The PDK used here is IHP SG13G2 with a modified .lib file: the timing, capacitance and power values were changed, while the .lef, .gds and wire RC files are unchanged. All results below are for the modified .lib, and differ from what the original PDK gives.

## config.mk

```make
export PLATFORM = ihp-sg13g2
export DESIGN_NAME = video_dsm_dac
export DESIGN_NICKNAME = d
export VERILOG_FILES = /design/src/rtl/video_dsm_dac.sv
export SDC_FILE = /design/constraint.sdc
export NUM_CORES = 1
export LEC_CHECK = 0
export BUFFER_PORTS_ARGS = -buffer_cell sg13g2_buf_2
export CAP_MARGIN = 30
export CORE_ASPECT_RATIO = 2
export CORE_MARGIN = 20
export CORE_UTILIZATION = 45
export CTS_BUF_LIST = sg13g2_buf_4
export CTS_CLUSTER_DIAMETER = 40
export DETAILED_ROUTE_END_ITERATION = 6
export GPL_TIMING_DRIVEN = 0
export LIB_FILES = /design/modified/sg13g2_stdcell_typ_1p20V_25C.lib
export PLACE_DENSITY = 0.7
export SLEW_MARGIN = 10
export SYNTH_ARGS = -nofsm -noshare
export SYNTH_HDL_FRONTEND = slang
export SYNTH_SLANG_ARGS = --single-unit
```

## constraint.sdc

```tcl
create_clock -name CK_i -period 3.2 [get_ports CK_i]
set_input_delay 0.48 -clock CK_i [delete_from_list [all_inputs] [get_ports CK_i]]
set_output_delay 0.48 -clock CK_i [all_outputs]
set_load 0.02 [all_outputs]
```

## src/rtl/video_dsm_dac.sv

```systemverilog
// video_dsm_dac: 1st/2nd-order delta-sigma DAC for a 10-bit composite video stream
//   CK_i      system clock, rising edge
//   XRST_i    synchronous active-low reset
//   CK_EE_i   sample-capture enable for VIDEOs_i
//   CLR_i     synchronous clear of integrators, DAC bit and overflow flag
//   VIDEOs_i  unsigned composite sample
//   DAC_o     pulse-density output bit
//   OVF_o     sticky integrator-saturation flag
//   SMPLs_o   currently held sample
module video_dsm_dac #(
  parameter int C_W     = 10,
  parameter int C_ORDER = 2,
  parameter int C_DITH  = 0
) (
  input  logic           CK_i,
  input  logic           XRST_i,
  input  logic           CK_EE_i,
  input  logic           CLR_i,
  input  logic [C_W-1:0] VIDEOs_i,
  output logic           DAC_o,
  output logic           OVF_o,
  output logic [C_W-1:0] SMPLs_o
);
  localparam int W1 = C_W + 3;
  localparam int W2 = C_W + 6;
  // Common arithmetic width, one bit wider than the widest integrator so sums never wrap.
  localparam int WW = W2 + 1;
  localparam bit ORD2 = C_ORDER != 1;
  localparam logic signed [WW-1:0] HALF = {{(WW-C_W){1'b0}}, 1'b1, {(C_W-1){1'b0}}};
  localparam logic signed [WW-1:0] MAX1 = {{(WW-W1+1){1'b0}}, {(W1-1){1'b1}}};
  localparam logic signed [WW-1:0] MIN1 = {{(WW-W1+1){1'b1}}, {(W1-1){1'b0}}};
  localparam logic signed [WW-1:0] MAX2 = {{(WW-W2+1){1'b0}}, {(W2-1){1'b1}}};
  localparam logic signed [WW-1:0] MIN2 = {{(WW-W2+1){1'b1}}, {(W2-1){1'b0}}};
  logic signed [W1-1:0] i1;
  logic signed [W2-1:0] i2;
  logic [15:0] lfsr;
  logic signed [WW-1:0] xs, fb, a1, c1, a2, c2, th;
  logic q;
  always_comb begin
    xs = $signed({{(WW-C_W){1'b0}}, SMPLs_o}) - HALF;
    fb = DAC_o ? HALF : -HALF;
    a1 = {{(WW-W1){i1[W1-1]}}, i1} + xs - fb;
    c1 = a1 > MAX1 ? MAX1 : a1 < MIN1 ? MIN1 : a1;
    // The second stage integrates the already-clipped first-stage value.
    a2 = {{(WW-W2){i2[W2-1]}}, i2} + c1 - fb;
    c2 = a2 > MAX2 ? MAX2 : a2 < MIN2 ? MIN2 : a2;
    // Dither lowers the threshold to -1 on LFSR LSB, i.e. an LSB-sized offset.
    th = {WW{C_DITH == 1 && lfsr[0]}};
    q = (ORD2 ? c2 : c1) >= th;
  end
  always_ff @(posedge CK_i) begin
    if (!XRST_i) begin
      SMPLs_o <= '0;
      i1 <= '0;
      i2 <= '0;
      DAC_o <= 1'b0;
      OVF_o <= 1'b0;
      lfsr <= 16'hACE1;
    end else begin
      lfsr <= {lfsr[0] ^ lfsr[2] ^ lfsr[3] ^ lfsr[5], lfsr[15:1]};
      if (CK_EE_i) SMPLs_o <= VIDEOs_i;
      if (CLR_i) begin
        i1 <= '0;
        i2 <= '0;
        DAC_o <= 1'b0;
        OVF_o <= 1'b0;
      end else begin
        i1 <= c1[W1-1:0];
        i2 <= ORD2 ? c2[W2-1:0] : '0;
        DAC_o <= q;
        OVF_o <= OVF_o | (c1 != a1) | (ORD2 && c2 != a2);
      end
    end
  end
endmodule

```

## ihp-sg13g2_excerpts/config.mk

```make
# Excerpt of ihp-sg13g2/config.mk
# The design's config.mk overrides what is set with ?=.
export DONT_USE_CELLS += \
sg13g2_lgcp_1 \
sg13g2_sighold \
sg13g2_slgcp_1 \
sg13g2_dfrbp_2
export MIN_ROUTING_LAYER    ?= Metal2
export MAX_ROUTING_LAYER    ?= Metal5
```

## ihp-sg13g2_excerpts/tech.lef

```lef
# Excerpt of ihp-sg13g2/lef/sg13g2_tech.lef
LAYER Metal2
  TYPE ROUTING ;
  DIRECTION VERTICAL ;
  PITCH 0.48 ;
  WIDTH 0.20 ;
END Metal2
LAYER Metal3
  TYPE ROUTING ;
  DIRECTION HORIZONTAL ;
  PITCH 0.42 ;
  WIDTH 0.20 ;
END Metal3
LAYER Metal4
  TYPE ROUTING ;
  DIRECTION VERTICAL ;
  PITCH 0.48 ;
  WIDTH 0.20 ;
END Metal4
LAYER Metal5
  TYPE ROUTING ;
  DIRECTION HORIZONTAL ;
  PITCH 0.42 ;
  WIDTH 0.20 ;
END Metal5
# Excerpt of ihp-sg13g2/lef/sg13g2_stdcell.lef
SITE CoreSite
  CLASS CORE ;
  SIZE 0.48 BY 3.78 ;
END CoreSite
```

## ihp-sg13g2_excerpts/setRC.tcl

```tcl
# Excerpt of ihp-sg13g2/setRC.tcl
# kohm/um and pF/um, for estimates until the routed wires are extracted.
set_layer_rc -layer Metal2 -resistance 2.53519E-03 -capacitance 1.69121E-04
set_layer_rc -layer Metal3 -resistance 1.54329E-03 -capacitance 1.82832E-04
set_layer_rc -layer Metal4 -resistance 6.31424E-04 -capacitance 1.66454E-04
set_layer_rc -layer Metal5 -resistance 6.84051E-04 -capacitance 8.57431E-05
set_wire_rc -signal -resistance 2.07259E-03 -capacitance 1.73072E-04
set_wire_rc -clock -resistance 2.48603E-03 -capacitance 1.44812E-04
```

## ihp-sg13g2_excerpts/modified/cells.lib

```liberty
/* Modified .lib (not the original IHP SG13G2 values) */
/* An excerpt, not the whole library; the values are the modified ones that the flow read. It holds,
   for a selection of cell families, the type with the most total area after synthesis of run 1.
   Some cells of the worst setup path after layout of run 1 are included. Some of that path's arcs
   have their delay table, with only the index points near the path's slews and loads. Where several
   tables fit an arc's edges, the slowest sets its delay; tables that set no delay on this path are
   left out. Further tables are examples, with their first few index points only. Other cells,
   attributes and tables are omitted. */
/* /design/modified/sg13g2_stdcell_typ_1p20V_25C.lib (modified) */
library (sg13g2_stdcell_typ_1p20V_25C) {
  delay_model : table_lookup;
  capacitive_load_unit (1,pf);
  leakage_power_unit : "1pW";
  time_unit : "1ns";
  voltage_unit : "1V";
  nom_voltage : 1.2;
  power_lut_template (POWER_7x7ds1) {
    variable_1 : input_transition_time;
    variable_2 : total_output_net_capacitance;
  }
  lu_table_template (TIMING_DELAY_7x7ds1) {
    variable_1 : input_net_transition;
    variable_2 : total_output_net_capacitance;
  }
  power_lut_template (passive_POWER_7x1ds1) {
    variable_1 : input_transition_time;
  }
  cell (sg13g2_a21oi_1) {
    area : 9.072;
    cell_leakage_power : 152.254;
    pin (Y) {
      direction : "output";
      function : "!((A1*A2)+B1)";
      max_capacitance : 0.3;
    }
    pin (A1) {
      direction : "input";
      capacitance : 0.00316462;
    }
    pin (A2) {
      direction : "input";
      capacitance : 0.00320196;
    }
    pin (B1) {
      direction : "input";
      capacitance : 0.0030222;
    }
  }
  cell (sg13g2_a221oi_1) {
    area : 14.5152;
    pin (Y) {
      direction : "output";
      function : "!((A1*A2)+(B1*B2)+C1)";
      max_capacitance : 0.3;
      timing () {
        related_pin : "A2";
        timing_sense : negative_unate;
        timing_type : combinational;
        when : "(A1 * B1 * !B2 * !C1)";
        cell_rise (TIMING_DELAY_7x7ds1) {
          index_1 ("0.0186, 0.0966");
          index_2 ("0.001, 0.0234, 0.039");
          values ( \
            "0.130483, 0.350107, 0.50106", \
            "0.163777, 0.384783, 0.535964" \
          );
        }
      }
    }
    pin (A1) {
      direction : "input";
      capacitance : 0.00311488;
    }
    pin (A2) {
      direction : "input";
      capacitance : 0.00315259;
    }
    pin (B1) {
      direction : "input";
      capacitance : 0.00307076;
    }
    pin (B2) {
      direction : "input";
      capacitance : 0.00317162;
    }
    pin (C1) {
      direction : "input";
      capacitance : 0.0029987;
    }
  }
  cell (sg13g2_and2_1) {
    area : 9.072;
    cell_leakage_power : 181.645;
    pin (X) {
      direction : "output";
      function : "(A*B)";
      max_capacitance : 0.3;
    }
    pin (A) {
      direction : "input";
      capacitance : 0.00340703;
    }
    pin (B) {
      direction : "input";
      capacitance : 0.0033984;
    }
  }
  cell (sg13g2_and3_1) {
    area : 12.7008;
    pin (X) {
      direction : "output";
      function : "(A*B*C)";
      max_capacitance : 0.3;
      timing () {
        related_pin : "A";
        timing_sense : positive_unate;
        timing_type : combinational;
        cell_fall (TIMING_DELAY_7x7ds1) {
          index_1 ("0.0186, 0.0966");
          index_2 ("0.001, 0.0234");
          values ( \
            "0.0549013, 0.106798", \
            "0.0864921, 0.139728" \
          );
        }
      }
    }
    pin (A) {
      direction : "input";
      capacitance : 0.00339786;
    }
    pin (B) {
      direction : "input";
      capacitance : 0.00336931;
    }
    pin (C) {
      direction : "input";
      capacitance : 0.00338012;
    }
  }
  cell (sg13g2_buf_1) {
    area : 7.2576;
    cell_leakage_power : 129.071;
    pin (X) {
      direction : "output";
      function : "A";
      max_capacitance : 0.3;
      timing () {
        related_pin : "A";
        timing_sense : positive_unate;
        timing_type : combinational;
        cell_fall (TIMING_DELAY_7x7ds1) {
          index_1 ("0.0966, 0.174, 0.3294");
          index_2 ("0.001, 0.0234");
          values ( \
            "0.0572725, 0.0952311", \
            "0.0706321, 0.109521", \
            "0.0889258, 0.130375" \
          );
        }
      }
    }
    pin (A) {
      direction : "input";
      capacitance : 0.00321401;
    }
  }
  cell (sg13g2_dfrbpq_1) {
    area : 48.9888;
    cell_leakage_power : 699.407;
    pin (Q) {
      direction : "output";
      function : "IQ";
      max_capacitance : 0.3;
    }
    pin (CLK) {
      direction : "input";
      capacitance : 0.00382216;
      internal_power () {
        rise_power (passive_POWER_7x1ds1) {
          index_1 ("0.0186, 0.0966, 0.174");
          values ( \
            "0.0114887, 0.0110869, 0.0111144" \
          );
        }
      }
    }
    pin (D) {
      direction : "input";
      capacitance : 0.00195908;
    }
    pin (RESET_B) {
      direction : "input";
      capacitance : 0.00701959;
    }
    ff (IQ,IQN) {
      clear : "RESET_B'";
      clocked_on : "CLK";
      next_state : "D";
    }
  }
  cell (sg13g2_dfrbpq_2) {
    area : 50.8032;
    pin (Q) {
      direction : "output";
      function : "IQ";
      max_capacitance : 0.6;
      timing () {
        related_pin : "CLK";
        timing_sense : non_unate;
        timing_type : rising_edge;
        cell_fall (TIMING_DELAY_7x7ds1) {
          index_1 ("0.0186, 0.0966, 0.174");
          index_2 ("0.001, 0.0468");
          values ( \
            "0.183476, 0.252086", \
            "0.22481, 0.293341", \
            "0.252657, 0.321182" \
          );
        }
      }
    }
    pin (CLK) {
      direction : "input";
      capacitance : 0.0038351;
    }
    pin (D) {
      direction : "input";
      capacitance : 0.00196413;
    }
    pin (RESET_B) {
      direction : "input";
      capacitance : 0.00708039;
    }
    ff (IQ,IQN) {
      clear : "RESET_B'";
      clocked_on : "CLK";
      next_state : "D";
    }
  }
  cell (sg13g2_inv_1) {
    area : 5.4432;
    cell_leakage_power : 43.4722;
    pin (Y) {
      direction : "output";
      function : "!(A)";
      max_capacitance : 0.3;
      timing () {
        related_pin : "A";
        timing_sense : negative_unate;
        timing_type : combinational;
        cell_rise (TIMING_DELAY_7x7ds1) {
          index_1 ("0.0186, 0.0966");
          index_2 ("0.001, 0.0234");
          values ( \
            "0.0129558, 0.053485", \
            "0.025095, 0.0802488" \
          );
        }
      }
    }
    pin (A) {
      direction : "input";
      capacitance : 0.00318287;
    }
  }
  cell (sg13g2_mux2_1) {
    area : 18.144;
    cell_leakage_power : 357.192;
    pin (X) {
      direction : "output";
      function : "(!S*A0)+(S*A1)";
      max_capacitance : 0.3;
      timing () {
        related_pin : "S";
        timing_sense : negative_unate;
        timing_type : combinational;
        when : "(A0 * !A1)";
        cell_fall (TIMING_DELAY_7x7ds1) {
          index_1 ("0.0186, 0.0966, 0.174, 0.3294");
          index_2 ("0.001, 0.0234, 0.039");
          values ( \
            "0.151082, 0.223106, 0.262484", \
            "0.187471, 0.259417, 0.298928", \
            "0.21066, 0.282477, 0.322151", \
            "0.243922, 0.315842, 0.355406" \
          );
        }
      }
    }
    pin (A0) {
      direction : "input";
      capacitance : 0.00361472;
    }
    pin (A1) {
      direction : "input";
      capacitance : 0.00374999;
    }
    pin (S) {
      direction : "input";
      capacitance : 0.0065654;
    }
  }
  cell (sg13g2_nand2_1) {
    area : 7.2576;
    cell_leakage_power : 105.619;
    pin (Y) {
      direction : "output";
      function : "!(A*B)";
      max_capacitance : 0.3;
    }
    pin (A) {
      direction : "input";
      capacitance : 0.00274163;
    }
    pin (B) {
      direction : "input";
      capacitance : 0.00282921;
    }
  }
  cell (sg13g2_nand3_1) {
    area : 9.072;
    pin (Y) {
      direction : "output";
      function : "!(A*B*C)";
      max_capacitance : 0.3;
      timing () {
        related_pin : "B";
        timing_sense : negative_unate;
        timing_type : combinational;
        cell_rise (TIMING_DELAY_7x7ds1) {
          index_1 ("0.0186, 0.0966");
          index_2 ("0.001, 0.0234");
          values ( \
            "0.0186084, 0.05865", \
            "0.0359396, 0.0859465" \
          );
        }
      }
    }
    pin (A) {
      direction : "input";
      capacitance : 0.00273578;
    }
    pin (B) {
      direction : "input";
      capacitance : 0.00285902;
    }
    pin (C) {
      direction : "input";
      capacitance : 0.00283021;
    }
  }
  cell (sg13g2_nor2_1) {
    area : 7.2576;
    cell_leakage_power : 112.776;
    pin (Y) {
      direction : "output";
      function : "!(A+B)";
      max_capacitance : 0.3;
      internal_power () {
        related_pin : "B";
        rise_power (POWER_7x7ds1) {
          index_1 ("0.0186, 0.0966");
          index_2 ("0.001, 0.0234");
          values ( \
            "0.00169615, 0.0020134", \
            "0.00163281, 0.00182107" \
          );
        }
      }
    }
    pin (A) {
      direction : "input";
      capacitance : 0.00310149;
    }
    pin (B) {
      direction : "input";
      capacitance : 0.00297744;
    }
  }
  cell (sg13g2_nor3_1) {
    area : 9.072;
    pin (Y) {
      direction : "output";
      function : "!(A+B+C)";
      max_capacitance : 0.3;
      timing () {
        related_pin : "A";
        timing_sense : negative_unate;
        timing_type : combinational;
        cell_rise (TIMING_DELAY_7x7ds1) {
          index_1 ("0.0186, 0.0966");
          index_2 ("0.001, 0.0234");
          values ( \
            "0.052969, 0.190165", \
            "0.0706146, 0.209059" \
          );
        }
      }
    }
    pin (A) {
      direction : "input";
      capacitance : 0.0030712;
    }
    pin (B) {
      direction : "input";
      capacitance : 0.00308271;
    }
    pin (C) {
      direction : "input";
      capacitance : 0.00295674;
    }
  }
  cell (sg13g2_o21ai_1) {
    area : 9.072;
    cell_leakage_power : 170.964;
    pin (Y) {
      direction : "output";
      function : "!((A1+A2)*B1)";
      max_capacitance : 0.3;
      timing () {
        related_pin : "A1";
        timing_sense : negative_unate;
        timing_type : combinational;
        cell_rise (TIMING_DELAY_7x7ds1) {
          index_1 ("0.0186, 0.0966, 0.174");
          index_2 ("0.001, 0.0234");
          values ( \
            "0.0541416, 0.181138", \
            "0.0772321, 0.207386", \
            "0.092246, 0.22985" \
          );
        }
      }
    }
    pin (A1) {
      direction : "input";
      capacitance : 0.00330412;
    }
    pin (A2) {
      direction : "input";
      capacitance : 0.00327379;
    }
    pin (B1) {
      direction : "input";
      capacitance : 0.00314544;
    }
  }
  cell (sg13g2_or3_2) {
    area : 14.5152;
    pin (X) {
      direction : "output";
      function : "(A+B+C)";
      max_capacitance : 0.6;
      timing () {
        related_pin : "A";
        timing_sense : positive_unate;
        timing_type : combinational;
        cell_fall (TIMING_DELAY_7x7ds1) {
          index_1 ("0.0966, 0.174");
          index_2 ("0.001, 0.0468");
          values ( \
            "0.202158, 0.297119", \
            "0.223296, 0.318604" \
          );
        }
      }
    }
    pin (A) {
      direction : "input";
      capacitance : 0.00271497;
    }
    pin (B) {
      direction : "input";
      capacitance : 0.00264762;
    }
    pin (C) {
      direction : "input";
      capacitance : 0.00251655;
    }
  }
  cell (sg13g2_or4_1) {
    area : 14.5152;
    cell_leakage_power : 132.797;
    pin (X) {
      direction : "output";
      function : "(A+B+C+D)";
      max_capacitance : 0.3;
    }
    pin (A) {
      direction : "input";
      capacitance : 0.00271724;
    }
    pin (B) {
      direction : "input";
      capacitance : 0.00262201;
    }
    pin (C) {
      direction : "input";
      capacitance : 0.00258761;
    }
    pin (D) {
      direction : "input";
      capacitance : 0.0025014;
    }
  }
  cell (sg13g2_tiehi) {
    area : 7.2576;
    cell_leakage_power : 85.9378;
    pin (L_HI) {
      direction : "output";
      function : "1";
    }
  }
  cell (sg13g2_xnor2_1) {
    area : 14.5152;
    cell_leakage_power : 196.715;
    pin (Y) {
      direction : "output";
      function : "!(A^B)";
      max_capacitance : 0.3;
      timing () {
        related_pin : "A";
        timing_sense : non_unate;
        timing_type : combinational;
        cell_rise (TIMING_DELAY_7x7ds1) {
          index_1 ("0.0186, 0.0966, 0.174");
          index_2 ("0.001, 0.0234");
          values ( \
            "0.0320937, 0.109985", \
            "0.0483433, 0.128964", \
            "0.0584378, 0.145357" \
          );
        }
      }
      internal_power () {
        related_pin : "B";
        rise_power (POWER_7x7ds1) {
          index_1 ("0.0186, 0.0966, 0.174");
          index_2 ("0.001, 0.0234, 0.039");
          values ( \
            "0.00930695, 0.00926827, 0.00905712", \
            "0.00891244, 0.00909689, 0.00905207", \
            "0.00891897, 0.0091132, 0.00904886" \
          );
        }
      }
    }
    pin (A) {
      direction : "input";
      capacitance : 0.00781429;
    }
    pin (B) {
      direction : "input";
      capacitance : 0.00707275;
    }
  }
}
```

The following results are with the modified .lib, not the original.
; Word level (Yosys, flattened, before mapping)
; Index checks and enable logic that the tools add are counted.
[classes]
n_bitwise = 3
n_mul = 0
order_cmp = 5
n_reduce_logical = 1
n_div = 0
shift = 0
n_addsub = 5
n_eq_ne = 2
n_mux = 5
[ops]
columns = op, n
row1 = 17-bit 2-to-1 mux, 5
row2 = 17-bit != test, 2
row3 = 17-bit subtractor, 2
row4 = 17-bit adder, 1
row5 = 17-bit by 1-bit greater-or-equal comparator with 1-bit output (second input constant), 1
row6 = 17-bit by 13-bit > comparator with 1-bit output (second input constant), 1
row7 = 17-bit by 16-bit > comparator with 1-bit output (second input constant), 1
row8 = 17-bit by 13-bit less-than comparator with 1-bit output (second input constant), 1
row9 = 17-bit by 16-bit less-than comparator with 1-bit output (second input constant), 1
row10 = 13-bit by 11-bit adder with 14-bit output, 1
row11 = 10-bit by 10-bit subtractor with 11-bit output (second input constant), 1
row12 = 1-bit OR, 2
row13 = 2-bit OR reduction, 1
row14 = 1-bit inverter, 1
[totals]
latch_bits = 0
inputBits = 14
memories = 0
rom_bits = 0
elab_cells = 26
ramBits = 0
reg_bits = 41
out_inout_bits = 12

; Logic depth before layout (Yosys ltp)
; Gate-level depths: netlist of run 1.
[logic_depth]
depth_word = 13
mapped_depth = 23
depth_no_buf = 17

; Least setup slack after synthesis of run 1
; OpenSTA, ideal clock, no wires.
[synth_timing]
kind = flip-flop to flip-flop
startpoint = reg SMPLs_o[2]
endpoint = reg i2[12]
stages_incl_launch_ff = 21
path_buffers = 3
required_time_ns = 3.073
arrival_time_ns = 2.830
setup_ns = 0.127
synth_period_minus_slack_ns = 2.957
path_slack_ns = 0.243
cell_sequence = dfrbpq_1 > nand2_1 > a221oi_1 > or3_2 > a221oi_1 > mux2_1 > a221oi_1 > buf_2 > a21o_1 > buf_2 > a22oi_1 > nor4_2 > o21ai_1 > a22oi_1 > and4_1 > a221oi_1 > a21o_1 > buf_2 > or4_1 > mux2_1 > nand3_1
[synth_between]
elab_chain_cells = 11
word_cells_on_any_way = 13
classes_between = 5 x add/sub / 4 x order compare / 4 x mux
[synth_rtl]
columns = item, line
row1 = "start, declared", 22  ; output logic [C_W-1:0] SMPLs_o
row2 = "start signal, assigned", 61  ; if (CK_EE_i) SMPLs_o <= VIDEOs_i;
row3 = 10-bit by 10-bit subtractor with 11-bit output *, 40  ; xs = $signed({{(WW-C_W){1'b0}}, SMPLs_o}) - HALF;
row4 = 13-bit by 11-bit adder with 14-bit output *, 42  ; a1 = {{(WW-W1){i1[W1-1]}}, i1} + xs - fb;
row5 = 17-bit subtractor *, 42
row6 = 17-bit by 13-bit less-than comparator with 1-bit output, 43  ; c1 = a1 > MAX1 ? MAX1 : a1 < MIN1 ? MIN1 : a1;
row7 = 17-bit 2-to-1 mux, 43
row8 = 17-bit 2-to-1 mux *, 43
row9 = 17-bit adder *, 45  ; a2 = {{(WW-W2){i2[W2-1]}}, i2} + c1 - fb;
row10 = 17-bit subtractor *, 45
row11 = 17-bit by 16-bit less-than comparator with 1-bit output, 46  ; c2 = a2 > MAX2 ? MAX2 : a2 < MIN2 ? MIN2 : a2;
row12 = 17-bit 2-to-1 mux, 46
row13 = 17-bit 2-to-1 mux *, 46
row14 = "end signal, assigned", 69  ; i2 <= ORD2 ? c2[W2-1:0] : '0;
row15 = "end, declared", 35  ; logic signed [W2-1:0] i2;
; Mark *: on every way between the ends. The rest lies on a longest branch, timed or not.
; A chain may end at the register's enable or synchronous reset.

; Final worst setup path of run 1
; Same ends and word-level chain as after synthesis.

; Cells and area after synthesis of run 1, for the excerpt's cell types
[synth_cell_usage]
columns = lib_cell, n, area_um2
row1 = dfrbpq_1, 41, 2008.5
row2 = xnor2_1, 33, 479.0
row3 = nor2_1, 62, 450.0
row4 = o21ai_1, 45, 408.2
row5 = nand2_1, 53, 384.7
row6 = a21oi_1, 38, 344.7
row7 = a221oi_1, 22, 319.3
row8 = mux2_1, 17, 308.4
row9 = and2_1, 33, 299.4
row10 = nand3_1, 29, 263.1
row11 = buf_1, 30, 217.7
row12 = nor3_1, 22, 199.6
row13 = and3_1, 9, 114.3
row14 = inv_1, 20, 108.9
row15 = or4_1, 7, 101.6
row16 = or3_2, 1, 14.5
row17 = tiehi, 1, 7.3
row18 = other types (19), 113, 1315.1
row19 = all cells, 576, 7344.3

; Slew, load and delay along the final worst setup path of run 1
; Extracted parasitics: loads include the wires, and delays are computed at the effective capacitance, not at the whole load.
[layout_path_start]
kind = flip-flop to flip-flop
launch_clock_arrival_ns = 0.1640
[layout_path_arcs]
columns = lib_cell, arc, edge_in_out, input_wire_delay_ns, in_slew_ns, fanout, output_load_pF, arc_delay_ns
row1 = dfrbpq_2, CLK -> Q, rise -> fall, 0.0000, 0.0321, 2, 0.0182, 0.2163
row2 = buf_8, A -> X, fall -> fall, 0.0002, 0.0446, 8, 0.0399, 0.0596
row3 = nand2_2, A -> Y, fall -> rise, 0.0006, 0.0202, 1, 0.0038, 0.0157
row4 = a221oi_1, B1 -> Y, rise -> fall, 0.0000, 0.0191, 2, 0.0103, 0.0936
row5 = or3_2, A -> X, fall -> fall, 0.0001, 0.1137, 3, 0.0211, 0.2483
row6 = a221oi_1, A1 -> Y, fall -> rise, 0.0005, 0.0705, 1, 0.0048, 0.1758
row7 = buf_2, A -> X, rise -> rise, 0.0000, 0.1415, 2, 0.0164, 0.0882
row8 = mux2_1, S -> X, rise -> fall, 0.0003, 0.0318, 1, 0.0035, 0.1654
row9 = a221oi_1, A2 -> Y, fall -> rise, 0.0000, 0.0396, 1, 0.0074, 0.2022
row10 = buf_2, A -> X, rise -> rise, 0.0001, 0.1727, 2, 0.0195, 0.0982
row11 = buf_8, A -> X, rise -> rise, 0.0002, 0.0364, 8, 0.0458, 0.0545
row12 = a21o_1, A2 -> X, rise -> rise, 0.0015, 0.0239, 1, 0.0076, 0.1184
row13 = (+4 left out), n/a, n/a, n/a, n/a, n/a, n/a, n/a
row14 = or3_1, B -> X, rise -> rise, 0.0001, 0.0987, 2, 0.0087, 0.1297
row15 = a22oi_1, B2 -> Y, rise -> fall, 0.0001, 0.0501, 2, 0.0116, 0.1017
row16 = buf_1, A -> X, fall -> fall, 0.0001, 0.1019, 2, 0.0082, 0.0704
row17 = and3_1, A -> X, fall -> fall, 0.0001, 0.0244, 1, 0.0038, 0.0636
row18 = a221oi_1, B1 -> Y, fall -> rise, 0.0000, 0.0223, 1, 0.0049, 0.1447
row19 = buf_2, A -> X, rise -> rise, 0.0000, 0.1412, 2, 0.0193, 0.0912
row20 = buf_8, A -> X, rise -> rise, 0.0002, 0.0354, 6, 0.0290, 0.0501
row21 = buf_1, A -> X, rise -> rise, 0.0005, 0.0186, 2, 0.0083, 0.0476
row22 = a21oi_1, A2 -> Y, rise -> fall, 0.0000, 0.0283, 1, 0.0047, 0.0693
row23 = nor3_1, A -> Y, fall -> rise, 0.0000, 0.0590, 1, 0.0155, 0.1512
row24 = mux2_1, S -> X, rise -> fall, 0.0004, 0.1544, 1, 0.0035, 0.2128
row25 = nand3_1, B -> Y, fall -> rise, 0.0000, 0.0400, 1, 0.0025, 0.0263
[layout_path_end]
arrival_time_ns = 3.1869
required_time_ns = 3.2432
path_slack_ns = 0.0563

The following results are with the modified .lib, not the original.
==> out/qor.csv, run 1 <==
stage,metric,value,unit
status,status,completed,
timing,Fin Hold WS,0.3758,ns
placement,# placed instances,666,
clock_network,TritonCTS Buffers,9,
synth,Cells after Synth,576,
setup_path,length in cells of the worst reg-to-reg path,27,
clock_network,number of H-tree levels,3,
floorplanning,die width,130.3,um
timing,"Setup violations, final",0,
timing,skew final,0.005873,ns
setup_path,Worst R2R End,i2[12],
synth,synthesis-stage register bit count,41,
global_routing,initial antenna violation count,0,
placement,DP Wirelength,13890,um
setup_path,Setup crit start,SMPLs_o[2],
setup_path,R2R setup slack,0.06,ns
floorplanning,I/O pins,26,
detailed_routing,DR WL/cell,24.36,um
placement,"worst slack, placed",-0.4797,ns
floorplanning,core area,15950,um2
detailed_routing,vias,4783,
detailed_routing,WL final,17880,um
setup_path,critical path type,flip-flop to flip-flop,
floorplanning,DIE AREA,28760,um2
clock_network,Max clock buf depth,2,
timing,final setup TNS,0,ns
cells_and_area,FILL cells,935,
floorplanning,Die Y,220.7,um
cells_and_area,"most common cell after layout, fill and taps aside",buf_1,
cells_and_area,share of cells above drive strength 1,14.31,%
detailed_routing,DRT Pass-1 Iters,7,
clock_network,CTS sink count,41,
timing,max-fanout violation count,0,
setup_path,crit path max fanout,8,
synth,Netlist cell types,36,
detailed_routing,DRC Markers,0,
timing,RSZ-0062 raised after global routing,yes,
floorplanning,Tapcells,0,
setup_path,Worst Setup EP,i2[12],
setup_path,WP data arrival,3.19,ns
detailed_routing,Initial DRC Count,419,
timing,setup ws final,0.05630,ns
detailed_routing,Via-to-Cell Ratio,6.516,
clock_network,clock-pin slew on the worst setup and hold paths,0.03,ns
setup_path,CP Launch Type,flip-flop,
cells_and_area,Area Growth Syn to Fin,20.28,%
hold_path,Hold Path Origin,i2[0],
setup_path,reg2reg start,SMPLs_o[2],
synth,sequential cell area fraction in the yosys report,27.35,%
cells_and_area,post-route insts no fill,734,
timing,"Hold Vio Cnt, Final",0,
clock_network,clk root buf,buf_4,
global_routing,largest net degree at the start of global routing,9,
clock_network,"Hold-fix buffers, CTS",0,
synth,cell area after synthesis,7345,um2
global_routing,total track usage,8.485,%
timing,Worst Tran Pin Value,0.3374,ns
detailed_routing,Detail Route Antenna Nets,0,
timing,Final Max Tran Viols,0,
floorplanning,Starting Density,46.06,%
hold_path,Hold Path Class,flip-flop to flip-flop,
placement,GPL Wtd Cong,0.5129,
placement,Port Buffers,25,
setup_path,Critical Path RT,3.24,ns
timing,fin crit period,3.144,ns
floorplanning,row count,47,
run,Max-cap violations,0,
setup_path,Crit. End Element,flip-flop,
cells_and_area,ant diodes,0,
cells_and_area,NumNets Final,743,
synth,total number of yosys warnings,1,
hold_path,Hold Path Stages,3,
clock_network,Clock Latency Late Sink,0.17,ns
global_routing,number of global-route vias before repair,4224,
global_routing,global-route wire length before repair,27340,um
cells_and_area,most frequent cells in the layout,"buf_1, nor2_1, buf_2, nand2_1, o21ai_1",
timing,fmax,318.1,MHz
timing,Final period util,98.24,%
synth,post-synthesis area per instance,12.75,um2
clock_network,CTS tree,done,
timing,Rel. slew slack,86.54,%
global_routing,total grt overflow,0,
-- sequential cells by signal, indices dropped and copies added, names as in the netlist --
signal / cells
i1: 13
SMPLs_o: 10
DAC_o: 1
OVF_o: 1
i2: 16
-- cells in the mapped netlist --
master / instances / area, um2
nor2_1: 62 / 450.0
nand2_1: 53 / 384.7
o21ai_1: 45 / 408.2
dfrbpq_1: 41 / 2009
a21oi_1: 38 / 344.7
and2_1: 33 / 299.4
xnor2_1: 33 / 479.0
buf_1: 30 / 217.7
nand3_1: 29 / 263.1
a221oi_1: 22 / 319.3
nor3_1: 22 / 199.6
inv_1: 20 / 108.9
a21o_1: 17 / 215.9
mux2_1: 17 / 308.4
nor4_1: 15 / 163.3
nand2b_1: 14 / 127.0
nand4_1: 11 / 119.8
a22oi_1: 10 / 108.5
and3_1: 9 / 114.3
or2_1: 9 / 81.65
xor2_1: 8 / 116.1
or4_1: 7 / 101.6
buf_2: 5 / 45.36
and4_1: 4 / 58.06
nor2b_1: 4 / 36.29
a21oi_2: 3 / 43.55
or3_1: 3 / 38.10
buf_4: 2 / 29.03
nand2_2: 2 / 21.77
nor4_2: 2 / 43.55
buf_8: 1 / 23.59
mux2_2: 1 / 19.96
nand3b_1: 1 / 12.70
nor2_2: 1 / 10.89
or3_2: 1 / 14.52
tiehi: 1 / 7.258
-- cell type report --
class                      instances  area (um2)  area share [%]
multi-input combinational        476        5008           56.69
sequential                        41        2027           22.94
timing repair buffer             102       896.3           10.15
buffer                            38       328.4           3.717
tie                               41       297.6           3.368
clock buffer                       9       130.6           1.479
inverter                          20       108.9           1.232
clock inverter                     7       38.10          0.4313
-- worst min path at each step --
stage                     endpoint  slack [ns]
final                        i2[0]        0.38
after global routing         i2[0]        0.39
after CTS                    i2[0]        0.38
after detailed placement     i2[0]        0.37
after global placement       i2[0]        0.36
after floorplan              i2[0]        0.34
-- worst max-delay path, stage by stage (launching register included) --
cell and delay (ns):
dfrbpq_2 0.22, buf_8 0.06, nand2_2 0.02, a221oi_1 0.09, or3_2 0.25, a221oi_1 0.18, buf_2 0.09, mux2_1 0.17
a221oi_1 0.20, buf_2 0.10, buf_8 0.05, a21o_1 0.12, buf_4 0.07, a22oi_1 0.08, buf_2 0.08, nor4_2 0.08
or3_1 0.13, a22oi_1 0.10, buf_1 0.07, and3_1 0.06, a221oi_1 0.14, buf_2 0.09, buf_8 0.05, buf_1 0.05
a21oi_1 0.07, nor3_1 0.15, mux2_1 0.21, nand3_1 0.03
-- through the flow --
step	area (um2)	util, %
finish	8834	55.40
global route	8834	55.40
CTS	8392	52.62
detailed placement	8043	50.44
global placement	7862	49.30
floorplan	7635	-
-- timing repair --
item / in CTS / in global routing
pin swaps: 19 / 33
gates resized for setup: 13 / 37
endpoints found under the setup margin: 18 / 18
setup buffers: 17 / 35
-- layer usage --
| layer | GRT usage (%) | wire [um] |
|---|---|---|
| Metal3 | 8.799 | 5525 |
| Metal4 | 1.602 | 2597 |
| Metal2 | 26.41 | 9741 |
| Metal5 | 0 | 17 |
-- cell families (layout without fill, tap and decap cells) --
logic type / count (synthesis) / count (layout) / synth area share, %
AOI/OAI and AO/OA: 135 / 135 / 19.61
xor gates and xnor gates: 41 / 41 / 8.103
buffers and inverters: 58 / 176 / 5.781
DFF: 41 / 41 / 27.35
muxes: 18 / 18 / 4.472
other: 1 / 41 / 0.09882
and+or+nand+nor: 282 / 282 / 34.59
Power of run 1 is left out: the tool's default activity adds up to more than one toggle a clock period on the data nets, which glitch-free logic cannot reach.
==> run 2, diff against run 1 <==
Settings changed: BUFFER_PORTS_ARGS -buffer_cell sg13g2_buf_2 to -buffer_cell sg13g2_buf_4, CORE_UTILIZATION 45 to 35, PLACE_DENSITY 0.7 to 0.58.
The following results are with the modified .lib, not the original.
==> run 2 against run 1 <==
Compared with the run above: die area rose by 21%; sequential cell count did not move; non-clock buffer count rose by 2; clock-buffer cell count did not move.
==> out/qor.csv, run 2 (synthesis gave the netlist of run 1 again) <==
stage,metric,value,unit
run,Max-cap violations,0,
timing,max-fanout violation count,0,
cells_and_area,Top Registers,"i2 (16), i1 (13), SMPLs_o (10)",
setup_path,reg2reg start,SMPLs_o[2],
setup_path,Worst Setup EP,i2[11],
timing,"Setup violations, final",0,
global_routing,largest net degree at the start of global routing,9,
clock_network,Max clock buf depth,2,
detailed_routing,Via-to-Cell Ratio,6.451,
setup_path,Critical Path Stages,26,
setup_path,R2R setup slack,0.13,ns
setup_path,CP Launch Type,flip-flop,
floorplanning,die width,142.4,um
setup_path,Max stage delay on crit path,0.23,ns
clock_network,CTS sink count,41,
placement,DP Wirelength,14730,um
cells_and_area,Multi-input gate area,5006,um2
floorplanning,I/O pins,26,
floorplanning,Die Y,244.9,um
cells_and_area,Reg with most FFs,i2,
cells_and_area,"most common cell after layout, fill and taps aside",buf_1,
placement,"worst slack, placed",-0.5143,ns
detailed_routing,DRT Pass-1 Iters,5,
floorplanning,core area,20480,um2
setup_path,WP data arrival,3.11,ns
global_routing,global-route wire length before repair,27730,um
setup_path,CP bufs+invs,9,
clock_network,Clock Latency Late Sink,0.17,ns
placement,# placed instances,666,
detailed_routing,WL final,18620,um
timing,skew final,0.005662,ns
global_routing,total track usage,7.137,%
detailed_routing,Routed Metal3 length,5699,um
clock_network,clk root buf,buf_4,
setup_path,Worst R2R End,i2[11],
hold_path,Hold Path Class,flip-flop to flip-flop,
global_routing,total grt overflow,0,
setup_path,critical path type,flip-flop to flip-flop,
cells_and_area,Area Growth Syn to Fin,22.36,%
cells_and_area,FILL cells,1337,
detailed_routing,Metal2 Wirelength,10730,um
setup_path,Critical Path RT,3.24,ns
global_routing,initial antenna violation count,0,
cells_and_area,Largest register FFs,16,
setup_path,Crit. End Element,flip-flop,
placement,GPL Wtd Cong,0.4574,
detailed_routing,Metal4 WL,2186,um
setup_path,crit-path most repeated cell,a221oi_1,
clock_network,TritonCTS Buffers,9,
setup_path,crit path max fanout,8,
timing,fmax,326.1,MHz
detailed_routing,Initial DRC Count,524,
cells_and_area,share of cells above drive strength 1,14.13,%
clock_network,CTS tree,done,
setup_path,length in cells of the worst reg-to-reg path,26,
cells_and_area,register area,2029,um2
setup_path,Setup crit start,SMPLs_o[2],
floorplanning,Tapcells,0,
timing,final setup TNS,0,ns
clock_network,number of H-tree levels,3,
clock_network,"Hold-fix buffers, CTS",0,
detailed_routing,Detail Route Antenna Nets,0,
detailed_routing,DR WL/cell,25.30,um
setup_path,CP top delay family,compound AO/OA/AOI/OAI gates,
detailed_routing,DRC Markers,0,
floorplanning,row count,53,
cells_and_area,NumNets Final,745,
setup_path,slowest CP cell,or3_2,
clock_network,clock-pin slew on the worst setup and hold paths,0.04,ns
cells_and_area,most frequent cells in the layout,"buf_1, nor2_1, nand2_1, o21ai_1, tiehi",
cells_and_area,ant diodes,0,
timing,RSZ-0062 raised after global routing,yes,
timing,Final Max Tran Viols,0,
placement,Port Buffers,25,
floorplanning,DIE AREA,34880,um2
cells_and_area,post-route insts no fill,736,
status,status,completed,
global_routing,number of global-route vias before repair,4121,
detailed_routing,vias,4748,
floorplanning,Starting Density,35.86,%
timing,fin crit period,3.067,ns
timing,Rel. slew slack,88.13,%
timing,Worst Tran Pin Value,0.2976,ns
timing,setup ws final,0.1330,ns
timing,Fin Hold WS,0.3714,ns
timing,Final period util,95.84,%
timing,"Hold Vio Cnt, Final",0,
run 2: changes by cell type in the layout (fill, tap and decap cells not counted), sizes merged:
cell,change
buf,+2
run 2: what timing repair did:
action | CTS | global route
endpoints found under the setup margin | 18 | 18
resized for setup | 18 | 36
pin swaps | 22 | 34
setup buffers | 22 | 32
run 2: stage by stage:
step,instance area [um2],utilization (%)
finish,8987,43.87
global route,8987,43.87
CTS,8569,41.84
detailed placement,8179,39.93
global placement,7998,39.05
floorplan,7635,-
run 2: routing by layer:
metal | track usage [%] | vias up | share of wire, %
Metal1 | - | 2350 | -
Metal2 | 21.76 | 2146 | 58
Metal3 | 7.496 | 250 | 31
Metal4 | 0.8380 | 2 | 12
Metal5 | 0 | - | 0.0054
run 2: how the worst min path moves through the flow:
| stage | endpoint | cells after the start | slack (ns) | start |
|---|---|---|---|---|
| finish | i2[0] | 3 | 0.37 | i2[0] |
| global route | i2[0] | 3 | 0.39 | i2[0] |
| CTS | i2[0] | 3 | 0.38 | i2[0] |
| detailed placement | i2[0] | 3 | 0.36 | i2[0] |
| global placement | i2[0] | 3 | 0.35 | i2[0] |
| floorplan | i2[0] | 3 | 0.34 | i2[0] |
run 2: area by class of cell:
cell class | count | area share [%]
Sequential cell | 41 | 22.57
Timing Repair Buffer | 104 | 11.69
Tie cell | 41 | 3.311
Clock buffer | 9 | 1.454
Inverter | 20 | 1.211
Multi-Input combinational cell | 476 | 55.70
Clock inverter | 7 | 0.4240
Buffer | 38 | 3.634
run 2: tightest hold or removal path: stages (launching register included):
cell      delay (ns)
dfrbpq_1        0.19
inv_1           0.03
xnor2_1         0.05
a21oi_1         0.06
Power of run 2 is left out for the same reason.
==> run 3, diff against run 2 <==
Settings changed: ABC_AREA set to 1, ABC_CLOCK_PERIOD_IN_PS set to 3200, PLACE_DENSITY 0.58 to 0.59.
The following results are with the modified .lib, not the original.
==> run 3 against run 2 <==
Compared with the run above: clock skew is 0.00088 ns lower; sequential share of layout area grew 7.1 points; non-clock buffer count fell by 92; critical path depth rose by 27; synthesized cell count is 20% lower; sequential cell count stayed put; register-to-register slack improved by 0.22 ns; first-iteration DRC count down 74%; global-route usage is 2.0 points lower; die area fell by 16%; fmax rose by 7.7%; final cell count shrank 24%; highest routed layer is now Metal4.
==> out/qor.csv, run 3 <==
stage,metric,value,unit
clock_network,Clock Latency Late Sink,0.17,ns
timing,final setup TNS,0,ns
clock_network,CTS tree,done,
timing,Final Max Tran Viols,0,
synth,synthesis-stage register bit count,41,
synth,Compound-Gate Fraction of Synth Area,6.291,%
cells_and_area,"most common cell after layout, fill and taps aside",nand2_1,
setup_path,critical path type,flip-flop to flip-flop,
timing,RSZ-0062 raised after global routing,no,
setup_path,length in cells of the worst reg-to-reg path,53,
cells_and_area,share of cells above drive strength 1,17.24,%
cells_and_area,Reg with most FFs,i2,
detailed_routing,Via-to-Cell Ratio,5.068,
detailed_routing,Metal4 WL,574,um
floorplanning,die width,131.5,um
setup_path,Worst R2R End,i2[10],
global_routing,initial antenna violation count,0,
setup_path,Setup crit start,SMPLs_o[0],
detailed_routing,DRC Markers,0,
synth,Synth Flop Type,dfrbpq_1,
setup_path,Critical Path RT,3.24,ns
clock_network,TritonCTS Buffers,9,
synth,Cells after Synth,463,
placement,Port Buffers,24,
floorplanning,I/O pins,26,
placement,GPL Wtd Cong,0.4828,
detailed_routing,Routed Metal3 length,3374,um
timing,fmax,351.3,MHz
synth,largest family of logic cells by synthesized area,simple AND/OR/NAND/NOR gates,
clock_network,clk root buf,buf_4,
setup_path,R2R setup slack,0.35,ns
hold_path,Hold Path Stages,4,
global_routing,total track usage,5.124,%
synth,xor and xnor fraction of the mapped netlist area,11.40,%
detailed_routing,WL final,10330,um
synth,Netlist cell types,28,
timing,skew final,0.004786,ns
detailed_routing,Initial DRC Count,136,
floorplanning,core area,16200,um2
placement,# placed instances,541,
global_routing,number of global-route vias before repair,2687,
setup_path,crit-path most repeated cell,nand2_2,
synth,post-synthesis area per instance,12.65,um2
cells_and_area,post-route insts no fill,557,
status,status,completed,
setup_path,WP data arrival,2.89,ns
cells_and_area,Top Registers,"i2 (16), i1 (13), SMPLs_o (10)",
clock_network,setup bufs post-CTS,0,
detailed_routing,vias,2823,
clock_network,CTS sink count,41,
synth,cell area after synthesis,5855,um2
global_routing,largest net degree at the start of global routing,9,
cells_and_area,most frequent cells in the layout,"nand2_1, inv_1, nand2_2, dfrbpq_1, tiehi",
cells_and_area,Area Growth Syn to Fin,15.53,%
global_routing,total grt overflow,0,
detailed_routing,Metal2 Wirelength,6377,um
setup_path,Max stage delay on crit path,0.27,ns
synth,top cell type's share of synthesized area,34.30,%
setup_path,slowest CP cell,dfrbpq_1,
timing,Rel. slew slack,89.96,%
timing,Final period util,88.96,%
clock_network,post-cts resize count,0,
floorplanning,Tapcells,0,
cells_and_area,ant diodes,0,
synth,Commonest cells post-synth,"nand2_1, inv_1, nand2_2, dfrbpq_1, nand3_1",
placement,DP Wirelength,8573,um
synth,sequential cell area fraction in the yosys report,34.30,%
clock_network,Max clock buf depth,2,
hold_path,Hold Path Class,flip-flop to flip-flop,
floorplanning,Starting Density,36.14,%
timing,fin crit period,2.847,ns
synth,post-synthesis simple-gate area fraction,38.36,%
timing,"Setup violations, final",0,
detailed_routing,DR WL/cell,18.54,um
floorplanning,row count,47,
setup_path,CP Launch Type,flip-flop,
clock_network,number of H-tree levels,3,
global_routing,global-route wire length before repair,16580,um
timing,max-fanout violation count,0,
clock_network,"Hold-fix buffers, CTS",0,
setup_path,Worst Setup EP,i2[10],
synth,total number of yosys warnings,1,
cells_and_area,NumNets Final,566,
setup_path,reg2reg start,SMPLs_o[0],
detailed_routing,DRT Pass-1 Iters,4,
timing,"Hold Vio Cnt, Final",0,
synth,post-synth top area cell,dfrbpq_1,
cells_and_area,Largest register FFs,16,
synth,mux cell area share after synthesis,0.3409,%
floorplanning,Die Y,222.9,um
setup_path,Crit. End Element,flip-flop,
timing,Worst Tran Pin Value,0.2516,ns
synth,top post-synthesis cells by area,"dfrbpq_1, nand2_1, nand2_2",
run,Max-cap violations,0,
setup_path,crit path max fanout,8,
clock_network,clock-pin slew on the worst setup and hold paths,0.04,ns
floorplanning,DIE AREA,29300,um2
synth,most frequent cell after synthesis,nand2_1,
detailed_routing,Detail Route Antenna Nets,0,
## run 3: how the worst min path moves through the flow
stage / from / to
3_5_place_dp: i2[0] / i2[1]
4_1_cts: i2[0] / i2[1]
6_report: i2[0] / i2[1]
5_1_grt: i2[0] / i2[1]
2_1_floorplan: i2[0] / i2[1]
3_3_place_gp: i2[0] / i2[1]
## run 3: per-stage QoR
step	hold WS (ns)	util, %	cell area [um2]	setup slack [ns]
2_1_floorplan	0.3397	-	6145	1.006
3_3_place_gp	0.3522	40.08	6494	0.7234
3_5_place_dp	0.3577	40.71	6595	0.3049
4_1_cts	0.3703	41.75	6764	0.2851
5_1_grt	0.3938	41.75	6764	0.0001881
6_report	0.3655	41.75	6764	0.3533
## run 3: kinds of logic after synthesis
| group | Yosys count |
|---|---|
| simple gates | 261 |
| other cells | 1 |
| mux | 1 |
| flops | 41 |
| xor+xnor | 46 |
| buf+inv | 74 |
| compound gates | 39 |
## run 3: critical path, delay by kind of cell, from the launching register on
family,cells,cell delay (ns)
xor+xnor,1,0.07
simple gates,43,1.73
compound gates,1,0.13
flops,1,0.27
buf+inv,8,0.57
## run 3: final cells by class
type / count / area (um2)
fillers: 1085 / 9439
multi-input cells: 347 / 3302
flip-flops and latches: 41 / 2009
repair buffers: 38 / 450.0
inverters: 62 / 350.2
tie cells: 41 / 297.6
plain buffers: 12 / 186.9
clock buffers: 9 / 130.6
clock inverters: 7 / 38.10
## run 3: routing by layer
metal	GRT usage, %	share of wire [%]
Metal5	0	0
Metal4	0	5.6
Metal3	5.711	33
Metal2	16.33	62
Power of run 3 is left out for the same reason.
